--- config.mk ---
export PLATFORM = ihp-sg13g2
export DESIGN_NAME = bch_31_decoder
export DESIGN_NICKNAME = d
export VERILOG_FILES = /design/src/rtl/bch_31_decoder.sv
export SDC_FILE = /design/constraint.sdc
export NUM_CORES = 1
export LEC_CHECK = 0
export BUFFER_PORTS_ARGS = -buffer_cell sg13g2_buf_2
export CELL_PAD_IN_SITES_DETAIL_PLACEMENT = 1
export CELL_PAD_IN_SITES_GLOBAL_PLACEMENT = 1
export CORE_MARGIN = 20
export CORE_UTILIZATION = 52
export DETAILED_ROUTE_END_ITERATION = 16
export GPL_TIMING_DRIVEN = 1
export PLACE_DENSITY_LB_ADDON = 0.1
export SETUP_SLACK_MARGIN = 0.1
export SLEW_MARGIN = 10
export SYNTH_ARGS = -nofsm -noshare
export SYNTH_HDL_FRONTEND = slang
export SYNTH_SLANG_ARGS = --single-unit
--- constraint.sdc ---
create_clock -name clk -period 5.1 [get_ports clk]
set_input_delay 0.255 -clock clk [delete_from_list [all_inputs] [get_ports clk]]
set_output_delay 0.255 -clock clk [all_outputs]
set_load 0.01 [all_outputs]
--- src/rtl/bch_31_decoder.sv ---
// Serial BCH(31,21) double-error-correcting decoder: Horner syndromes, Peterson
// solve for sigma, Chien search. Fixed 64-cycle latency from accept to result.
module bch_31_decoder (
   input  logic        clk,
   input  logic        rst,
   input  logic        in_valid,
   output logic        in_ready,
   input  logic [30:0] codeword,
   output logic        out_valid,
   input  logic        out_ready,
   output logic [20:0] msg,
   output logic [1:0]  err_count,
   output logic        uncorrectable
);
   typedef enum logic [2:0] {IDLE, SYND, SOLVE, CHIEN, DONE} state_t;

   // GF(32) constants for x^5+x^2+1: alpha, alpha^3, alpha^-1, alpha^-2
   localparam logic [4:0] A1    = 5'b00010;
   localparam logic [4:0] A3    = 5'b01000;
   localparam logic [4:0] AINV1 = 5'b10010;
   localparam logic [4:0] AINV2 = 5'b01001;

   function automatic logic [4:0] gf_mul(input logic [4:0] a, input logic [4:0] b);
      logic [4:0] p;
      logic [4:0] t;
      p = 5'd0;
      t = a;
      for (int k = 0; k < 5; k++) begin
         if (b[k]) p = p ^ t;
         t = {t[3:0], 1'b0} ^ (t[4] ? 5'b00101 : 5'b00000);
      end
      return p;
   endfunction

   // x^-1 = x^30 = x^16 * x^8 * x^4 * x^2
   function automatic logic [4:0] gf_inv(input logic [4:0] x);
      logic [4:0] x2, x4, x8, x16;
      x2  = gf_mul(x, x);
      x4  = gf_mul(x2, x2);
      x8  = gf_mul(x4, x4);
      x16 = gf_mul(x8, x8);
      return gf_mul(gf_mul(x16, x8), gf_mul(x4, x2));
   endfunction

   state_t      state_q, state_d;
   logic [4:0]  cnt_q, cnt_d;
   logic [30:0] word_q, word_d;
   logic [20:0] raw_q, raw_d;
   logic [4:0]  s1_q, s1_d, s3_q, s3_d;
   logic [4:0]  m1_q, m1_d, m2_q, m2_d;
   logic [1:0]  deg_q, deg_d, roots_q, roots_d;
   logic        bad_q, bad_d;
   logic [20:0] msg_q, msg_d;
   logic [1:0]  errc_q, errc_d;
   logic        uncor_q, uncor_d;
   logic        out_valid_q, out_valid_d;
   logic        in_ready_q, in_ready_d;

   logic [4:0]  cube;
   logic [4:0]  eval;
   logic        flip;
   logic [30:0] word_nx;
   logic [1:0]  roots_nx;

   always_comb begin
      state_d     = state_q;
      cnt_d       = cnt_q;
      word_d      = word_q;
      raw_d       = raw_q;
      s1_d        = s1_q;
      s3_d        = s3_q;
      m1_d        = m1_q;
      m2_d        = m2_q;
      deg_d       = deg_q;
      roots_d     = roots_q;
      bad_d       = bad_q;
      msg_d       = msg_q;
      errc_d      = errc_q;
      uncor_d     = uncor_q;
      out_valid_d = out_valid_q;
      cube        = gf_mul(s1_q, gf_mul(s1_q, s1_q));
      eval        = 5'd1 ^ m1_q ^ m2_q;
      flip        = (eval == 5'd0);
      word_nx     = word_q ^ (flip ? (31'd1 << cnt_q) : 31'd0);
      roots_nx    = roots_q + {1'b0, flip};

      case (state_q)
         IDLE: begin
            if (in_valid) begin
               word_d  = codeword;
               raw_d   = codeword[30:10];
               s1_d    = 5'd0;
               s3_d    = 5'd0;
               cnt_d   = 5'd30;
               state_d = SYND;
            end
         end
         SYND: begin
            s1_d = gf_mul(s1_q, A1) ^ {4'd0, word_q[cnt_q]};
            s3_d = gf_mul(s3_q, A3) ^ {4'd0, word_q[cnt_q]};
            if (cnt_q == 5'd0) state_d = SOLVE;
            else               cnt_d   = cnt_q - 5'd1;
         end
         SOLVE: begin
            m1_d  = 5'd0;
            m2_d  = 5'd0;
            deg_d = 2'd0;
            bad_d = 1'b0;
            if (s1_q == 5'd0) begin
               bad_d = (s3_q != 5'd0);
            end else if (s3_q == cube) begin
               m1_d  = s1_q;
               deg_d = 2'd1;
            end else begin
               m1_d  = s1_q;
               m2_d  = gf_mul(s3_q ^ cube, gf_inv(s1_q));
               deg_d = 2'd2;
            end
            roots_d = 2'd0;
            cnt_d   = 5'd0;
            state_d = CHIEN;
         end
         CHIEN: begin
            // Position cnt_q tests sigma(alpha^-cnt_q); multipliers step by alpha^-1, alpha^-2
            word_d  = word_nx;
            roots_d = roots_nx;
            m1_d    = gf_mul(m1_q, AINV1);
            m2_d    = gf_mul(m2_q, AINV2);
            if (cnt_q == 5'd30) begin
               state_d     = DONE;
               out_valid_d = 1'b1;
               if (bad_q || (roots_nx != deg_q)) begin
                  msg_d   = raw_q;
                  errc_d  = 2'd0;
                  uncor_d = 1'b1;
               end else begin
                  msg_d   = word_nx[30:10];
                  errc_d  = deg_q;
                  uncor_d = 1'b0;
               end
            end else begin
               cnt_d = cnt_q + 5'd1;
            end
         end
         DONE: begin
            if (out_ready) begin
               state_d     = IDLE;
               out_valid_d = 1'b0;
            end
         end
         default: state_d = IDLE;
      endcase
      in_ready_d = (state_d == IDLE);
   end

   always_ff @(posedge clk) begin
      if (rst) begin
         state_q     <= IDLE;
         cnt_q       <= 5'd0;
         word_q      <= 31'd0;
         raw_q       <= 21'd0;
         s1_q        <= 5'd0;
         s3_q        <= 5'd0;
         m1_q        <= 5'd0;
         m2_q        <= 5'd0;
         deg_q       <= 2'd0;
         roots_q     <= 2'd0;
         bad_q       <= 1'b0;
         msg_q       <= 21'd0;
         errc_q      <= 2'd0;
         uncor_q     <= 1'b0;
         out_valid_q <= 1'b0;
         in_ready_q  <= 1'b1;
      end else begin
         state_q     <= state_d;
         cnt_q       <= cnt_d;
         word_q      <= word_d;
         raw_q       <= raw_d;
         s1_q        <= s1_d;
         s3_q        <= s3_d;
         m1_q        <= m1_d;
         m2_q        <= m2_d;
         deg_q       <= deg_d;
         roots_q     <= roots_d;
         bad_q       <= bad_d;
         msg_q       <= msg_d;
         errc_q      <= errc_d;
         uncor_q     <= uncor_d;
         out_valid_q <= out_valid_d;
         in_ready_q  <= in_ready_d;
      end
   end

   assign in_ready      = in_ready_q;
   assign out_valid     = out_valid_q;
   assign msg           = msg_q;
   assign err_count     = errc_q;
   assign uncorrectable = uncor_q;
endmodule

==> flow_metrics.env, run 1 <==
export IMPL_drt_first_iter_violations=390
export IMPL_grt_pass1_wl_um=49830
export IMPL_r2r_end="m2_q[2]"
export IMPL_dr_pass1_iters=4
export IMPL_placedCellCount=1142
export IMPL_critPathMaxFanout=8
export IMPL_floorplan_initialDensity=0.5409
export IMPL_worst_ir_drop_vdd_mv=4.367
export IMPL_track_usage=0.1009
export IMPL_drtAntennaViolNets=0
export IMPL_place_congestion=0.4989
export IMPL_core_area_um2=26060
export IMPL_worst_endpoint_arrival_ns=2.54
export IMPL_slew_limit_headroom=0.8178
export IMPL_die_area_um2=41880
export IMPL_fillers=1852
export IMPL_final_min_period_over_clock_period=0.4646
export IMPL_worst_hold_startpoint="rst"
export IMPL_grt_setup_unrepaired="no"
export IMPL_internal_power_mw=1.867
export IMPL_share_clk_of_total_power=0.304
export IMPL_final_cell_count_no_fill=1160
export IMPL_insertion_delay_ns=0.30
export IMPL_viasPerCell=6.186
export IMPL_maxCapViolations=0
export IMPL_finish_net_count=1196
export IMPL_vias=7176
export IMPL_critical_path_top_delay_family="compound AO/OA/AOI/OAI gates"
export IMPL_floorplan_tapcells=0
export IMPL_r2r_start="s1_q[2]"
export IMPL_cts_max_path_buffers=2
export IMPL_globalRoute_totalOverflow=0
export IMPL_min_delay_path_class="in -> reg"
export IMPL_reg2reg_setup_slack_ns=2.73
export IMPL_antenna_cells_inserted=0
export IMPL_grt_pass1_vias=7631
export IMPL_report_final_hold_viol_count=0
export IMPL_placement_io_buffers=60
export IMPL_postCtsSetupBuffers=0
export IMPL_number_of_cts_inserted_buffers=17
export IMPL_finalCriticalPeriod_ns=2.370
export IMPL_max_slew_worst_pin_slew_ns=0.4568
export IMPL_criticalPathCategory="reg -> reg"
export IMPL_worstPathCellList="buf_1, buf_1, buf_1, nor2b_2, o21ai_1, a21o_1, a221oi_1, buf_1, a21oi_1, a221oi_1, a221oi_1, xor2_1, o21ai_1"
export IMPL_power_leakage_nw=580.5
export IMPL_startpoint_type="flop"
export IMPL_power_density_nw_per_um2=148.5
export IMPL_final_cell_mix="nand2_1 (142), dfrbpq_1 (111), tiehi (111)"
export IMPL_seq_power_share=0.547
export IMPL_sw_frac_of_total=0.2104
export IMPL_hold_path_endpoint="s1_q[2]"
export IMPL_final_setup_tns_ns=0
export IMPL_clock_root_buffer="buf_8"
export IMPL_p_sw_mw=0.4978
export IMPL_fp_dieW_um=204.7
export IMPL_grt_max_degree=17
export IMPL_number_of_distinct_library_cell_variants_in_the_gate_level_netlist_after_synthesis=37
export IMPL_synth_warning_count=1
export IMPL_post_synth_inst_count=974
export IMPL_highest_clock_rate_mhz=422.0
export IMPL_timing_critical_path_required_ns=5.27
export IMPL_num_rows=42
export IMPL_clock_sinks=111
export IMPL_synth_avg_cell_area_um2=14.47
export IMPL_num_io_pins=61
export IMPL_ff2ff_path_depth=13
export IMPL_critical_path_buf_inv_count=4
export IMPL_finalClockSkew_ns=0.005680
export IMPL_clock_tree_from_tritoncts="built"
export IMPL_drv_fanout=1
export IMPL_route_final_wire_length_um=31680
export IMPL_synth_yosys_seq_area_share=0.3857
export IMPL_failing_checks="max-fanout violations"
export IMPL_cpMostUsedCell="buf_1"
export IMPL_holdBufCountCts=0
export IMPL_die_height_um=204.7
export IMPL_post_route_cells_drive_above_1_share=0.07328
export IMPL_cts_resized=0
export IMPL_areaGrowthSynthToFinish_pct=12.96
export IMPL_place_detailed_hpwl_um=24890
export IMPL_setup_viol=0
export IMPL_drc=0
export IMPL_slowest_delay_ns=0.28
export IMPL_yosys_register_bits=111
export IMPL_path_clk_slew_ns=0.03
export IMPL_antenna_found_initial=0
export IMPL_clock_tree_htree_level_count=4
export IMPL_outcome="finished, violations left"
export IMPL_route_detailed_wl_per_inst_um=27.31
export IMPL_slowest_stage="a221oi_1"
export IMPL_finalMaxSlewViolations=0
export IMPL_worst_hold_path_cells=2
export IMPL_syn_area_um2=14100
export IMPL_crit_path_end_kind="flop"
export IMPL_comb_power_share=0.149
export IMPL_layout_cells_most_common="nand2_1"
-- power by group through the flow --
stage / Sequential [mW] / Clock [mW] / Combinational [mW]
2_1_floorplan: 1.29 / 0 / 0.266
3_3_place_gp: 1.30 / 0 / 0.339
3_5_place_dp: 1.30 / 0 / 0.344
4_1_cts: 1.29 / 0.730 / 0.348
5_1_grt: 1.30 / 0.757 / 0.389
6_report: 1.29 / 0.719 / 0.353
-- stage by stage --
stage	util	hold WS (ns)	power (mW)	setup slack, ns	instance area [um^2]
2_1_floorplan	-	0.2773	1.553	3.492	14900
3_3_place_gp	0.5821	0.2838	1.641	2.833	15170
3_5_place_dp	0.5821	0.2892	1.647	2.764	15170
4_1_cts	0.6110	0.1040	2.371	2.762	15930
5_1_grt	0.6110	0.1114	2.443	2.574	15930
6_report	0.6110	0.1184	2.365	2.730	15930
-- cell usage after synthesis --
cell type	n	area (um^2)
nor3_2	2	32.66
o21ai_1	72	653.2
xor2_1	31	450.0
nand2_1	142	1031
nor3_1	32	290.3
and2_1	19	172.4
a21o_1	12	152.4
a22oi_1	26	282.1
or4_1	1	14.52
buf_1	70	508.0
or2_1	7	63.50
inv_1	24	130.6
mux2_1	28	508.0
a221oi_1	36	522.5
nor2_1	96	696.7
nor2b_2	1	12.70
tiehi	1	7.258
and4_1	1	14.52
nor2b_1	19	172.4
buf_16	3	136.1
dfrbpq_1	111	5438
a21oi_2	1	14.52
nor2_2	2	21.77
and3_1	6	76.20
mux4_1	9	342.9
buf_4	3	43.55
nand3_1	15	136.1
nand2b_1	21	190.5
buf_2	12	108.9
nand4_1	6	65.32
inv_2	2	14.52
or3_1	13	165.1
nor4_1	23	250.4
buf_8	6	141.5
nand3b_1	7	88.91
xnor2_1	21	304.8
a21oi_1	93	843.7
-- registers in the layout, summed over array words and instances, names as in the netlist --
| register | cells |
|---|---|
| roots_q | 2 |
| m2_q | 5 |
| m1_q | 5 |
| deg_q | 2 |
| bad_q | 1 |
| raw_q | 21 |
| msg | 21 |
| out_valid | 1 |
| s3_q | 5 |
| cnt_q | 5 |
| state_q | 3 |
| in_ready | 1 |
| word_q | 31 |
| uncorrectable | 1 |
| s1_q | 5 |
| err_count | 2 |
-- cell families (layout without fill, tap and decap cells) --
logic type / after synthesis / after routing / share of synthesized area
AO/OA/AOI/OAI: 240 / 240 / 0.1751
XOR/XNOR: 52 / 52 / 0.05354
buffers and inverters: 120 / 196 / 0.07684
flip-flops: 111 / 111 / 0.3857
multiplexers: 37 / 37 / 0.06036
other: 1 / 111 / 0.0005148
AND/OR/NAND/NOR: 413 / 413 / 0.2479
-- how the worst max path moves through the flow --
stage | cells after the start | slack [ns] | from | to
global placement | 13 | 2.83 | s1_q[2] | m2_q[2]
CTS | 13 | 2.76 | s1_q[2] | m2_q[2]
floorplan | 11 | 3.49 | s1_q[2] | m2_q[2]
detailed placement | 13 | 2.76 | s1_q[2] | m2_q[2]
global route | 13 | 2.57 | s1_q[2] | m2_q[2]
finish | 13 | 2.73 | s1_q[2] | m2_q[2]
-- final cells by class --
class | instances | area [um^2] | share of cell area
Inverter | 26 | 145.2 | 0.009115
Sequential cell | 111 | 5438 | 0.3415
Tie cell | 111 | 805.6 | 0.05059
Clock inverter | 1 | 5.443 | 0.0003418
Timing Repair Buffer | 152 | 1212 | 0.07611
Clock buffer | 17 | 749.3 | 0.04705
Multi-Input combinational cell | 742 | 7570 | 0.4753
-- layer usage --
layer   routed length (um)  track usage
Metal4                 574     0.001053
Metal3               15440       0.1757
Metal5                   0            0
Metal2               15660       0.2328
(Power assumes the default switching activity.)
==> run 2, diff against run 1 <==
ABC_AREA = 1   (was not set)
CORE_UTILIZATION = 48   (was 52)
clock period = 2.3 ns   (was 5.1 ns; I/O delays follow)
==> flow_metrics.env, run 2 <==
export IMPL_synth_ff_type="dfrbpq_1"
export IMPL_comb_power_share=0.244
export IMPL_post_synth_inst_count=1048
export IMPL_dr_pass1_iters=4
export IMPL_layout_cell_area_non_filler_um2=17740
export IMPL_path_clk_slew_ns=0.03
export IMPL_synth_top_cell_by_area="dfrbpq_1"
export IMPL_largest_register_ff_count=31
export IMPL_synth_top_cells_by_area="dfrbpq_1 (39%), nand2_1 (12%), a21oi_1 (8.7%), xnor2_1 (8.6%), o21ai_1 (3.9%)"
export IMPL_critPathMaxFanout=7
export IMPL_grt_pass1_vias=8665
export IMPL_yosys_register_bits=111
export IMPL_internal_power_mw=4.572
export IMPL_route_final_wire_length_um=36150
export IMPL_globalRoute_totalOverflow=0
export IMPL_final_min_period_over_clock_period=1.086
export IMPL_startpoint_type="flop"
export IMPL_detailedPlace_worstSlack_ns=-0.2456
export IMPL_grt_setup_unrepaired="yes"
export IMPL_post_route_cells_drive_above_1_share=0.1240
export IMPL_setup_slack_ns=-0.1973
export IMPL_number_of_distinct_library_cell_variants_in_the_gate_level_netlist_after_synthesis=32
export IMPL_vias=8078
export IMPL_worst_ir_drop_vdd_mv=11.50
export IMPL_synth_yosys_seq_area_share=0.3874
export IMPL_placement_io_buffers=60
export IMPL_sw_frac_of_total=0.2768
export IMPL_finish_net_count=1441
export IMPL_grt_max_degree=17
export IMPL_timing_critical_path_required_ns=2.48
export IMPL_cell_area_after_placement_um2=16140
export IMPL_setup_viol=5
export IMPL_share_clk_of_total_power=0.270
export IMPL_finalMaxSlewViolations=0
export IMPL_worst_endpoint_arrival_ns=2.68
export IMPL_place_detailed_hpwl_um=27110
export IMPL_num_io_pins=61
export IMPL_drt_first_iter_violations=374
export IMPL_drc=0
export IMPL_finalClockSkew_ns=0.01178
export IMPL_synth_top_area_share=0.3874
export IMPL_core_area_um2=28340
export IMPL_final_cell_mix="nand2_1 (220), buf_1 (194), a21oi_1 (132)"
export IMPL_criticalPathCategory="reg -> reg"
export IMPL_maxCapViolations=0
export IMPL_clock_root_buffer="buf_8"
export IMPL_max_slew_worst_pin_slew_ns=0.4337
export IMPL_viasPerCell=5.693
export IMPL_clock_tree_htree_level_count=4
export IMPL_synth_avg_cell_area_um2=13.40
export IMPL_seq_power_share=0.486
export IMPL_synth_warning_count=1
export IMPL_antenna_found_initial=0
export IMPL_finalCriticalPeriod_ns=2.497
export IMPL_num_rows=44
export IMPL_p_sw_mw=1.750
export IMPL_slew_limit_headroom=0.8270
export IMPL_floorplan_tapcells=0
export IMPL_outcome="finished, violations left"
export IMPL_place_congestion=0.5090
export IMPL_drv_fanout=1
export IMPL_yosys_cell_count_top_type="nand2_1"
export IMPL_crit_path_end_kind="flop"
export IMPL_clock_sinks=111
export IMPL_highest_clock_rate_mhz=400.4
export IMPL_floorplan_initialDensity=0.4953
export IMPL_placedCellCount=1335
export IMPL_clock_tree_from_tritoncts="built"
export IMPL_die_height_um=211.0
export IMPL_track_usage=0.1074
export IMPL_min_delay_path_class="in -> reg"
export IMPL_syn_area_um2=14040
export IMPL_fp_dieW_um=211.0
export IMPL_die_area_um2=44530
export IMPL_report_final_hold_viol_count=0
export IMPL_areaGrowthSynthToFinish_pct=26.37
export IMPL_antenna_cells_inserted=0
export IMPL_layout_cells_most_common="nand2_1"
export IMPL_number_of_cts_inserted_buffers=17
export IMPL_synth_cells_most_frequent="nand2_1 (240), a21oi_1 (134), dfrbpq_1 (111), xnor2_1 (83), nor2_1 (71)"
export IMPL_top_register="word_q"
export IMPL_cts_max_path_buffers=2
export IMPL_insertion_delay_ns=0.31
export IMPL_failing_checks="max-fanout violations, negative setup slack"
export IMPL_power_density_nw_per_um2=356.4
export IMPL_power_leakage_nw=590.4
export IMPL_grt_pass1_wl_um=56910
export IMPL_drtAntennaViolNets=0
export IMPL_final_cell_count_no_fill=1419
export IMPL_route_detailed_wl_per_inst_um=25.47
-- run 2: cell types whose count changed after synthesis, moves of 19 or more --
| cell | change |
|---|---|
| and2_1 | -19 |
| nor3_1 | -20 |
| nand2_2 | +20 |
| inv_1 | +42 |
| a21oi_1 | +41 |
| buf_1 | -20 |
| nor2_1 | -25 |
| a221oi_1 | -27 |
| nand2_1 | +98 |
| xnor2_1 | +62 |
| nand3_1 | +41 |
| mux2_1 | -28 |
| nor4_1 | -21 |
-- run 2: cell families (layout without fill, tap and decap cells) --
logic type | after synthesis | count (layout) | synth area share
other | 1 | 111 | 0.0005171
buffers and inverters | 132 | 393 | 0.07226
xor gates and xnor gates | 110 | 110 | 0.1138
DFF | 111 | 111 | 0.3874
and+or+nand+nor | 433 | 433 | 0.2444
AOI/OAI and AO/OA | 261 | 261 | 0.1816
-- run 2: repair_timing --
action                                  in CTS  in global routing
setup buffers                               21                 12
pin swaps                                   35                 32
endpoints found under the setup margin       6                  8
endpoints found under the hold margin       17                  2
hold buffers                                17                  2
gates resized for setup                     25                 28
-- run 2: final timing paths --
check / from / to / slack (ns) / cells past startpoint
max: s1_q[3] / m2_q[3] / -0.20 / 22
min: codeword[23] / raw_q[13] / 0.02 / 3
max reg2reg: s1_q[3] / m2_q[3] / -0.20 / 22
min reg2reg: raw_q[6] / msg[6] / 0.30 / 2
-- run 2: worst max-delay path: stages (launching register included) --
cell,delay (ns)
dfrbpq_2,0.21
buf_2,0.15
nor2_2,0.07
nor2_1,0.13
inv_1,0.11
nand2_1,0.08
buf_1,0.08
o21ai_1,0.07
xnor2_1,0.12
nand4_1,0.15
nand2_2,0.11
nand2_1,0.12
inv_1,0.08
xnor2_1,0.08
nand2_1,0.05
nand2_2,0.12
buf_1,0.10
nor2_1,0.08
xor2_1,0.16
nand3_1,0.11
nand3_1,0.07
nand2_2,0.06
a21oi_2,0.06
-- run 2: metal layers --
layer | up-vias | global-route usage | routed length [um] | share of wire
Metal5 | - | 0 | 0 | 0
Metal4 | 0 | 0 | 501 | 0.014
Metal3 | 104 | 0.1753 | 16170 | 0.45
Metal2 | 3795 | 0.2640 | 19480 | 0.54
Metal1 | 4179 | - | - | -
-- run 2: power groups by stage --
stage | clock, mW | sequential, mW | combinational (mW)
after floorplan | 0 | 3.02 | 0.992
after global placement | 0 | 3.08 | 1.38
after detailed placement | 0 | 3.09 | 1.42
after CTS | 1.73 | 3.07 | 1.49
after global routing | 1.79 | 3.09 | 1.71
final | 1.71 | 3.08 | 1.54
-- run 2: stage by stage --
| stage | hold WS [ns] | total power, mW | utilization | TNS, ns |
|---|---|---|---|---|
| after floorplan | 0.2249 | 4.017 | - | 0 |
| after global placement | 0.2886 | 4.462 | 0.5695 | -0.6776 |
| after detailed placement | 0.2919 | 4.514 | 0.5695 | -1.137 |
| after CTS | 0.00007186 | 6.286 | 0.6175 | -0.4909 |
| after global routing | 0.002696 | 6.594 | 0.6259 | -2.076 |
| final | 0.02314 | 6.323 | 0.6259 | -0.8548 |
-- run 2: final cells by class --
class                           instances  area [um^2]
Fill cell                            2076        10600
Multi-Input combinational cell        804         7684
Sequential cell                       111         5447
Timing Repair Buffer                  289         2526
Clock buffer                           31        851.0
Tie cell                              111        805.6
Inverter                               72        420.9
Clock inverter                          1        5.443
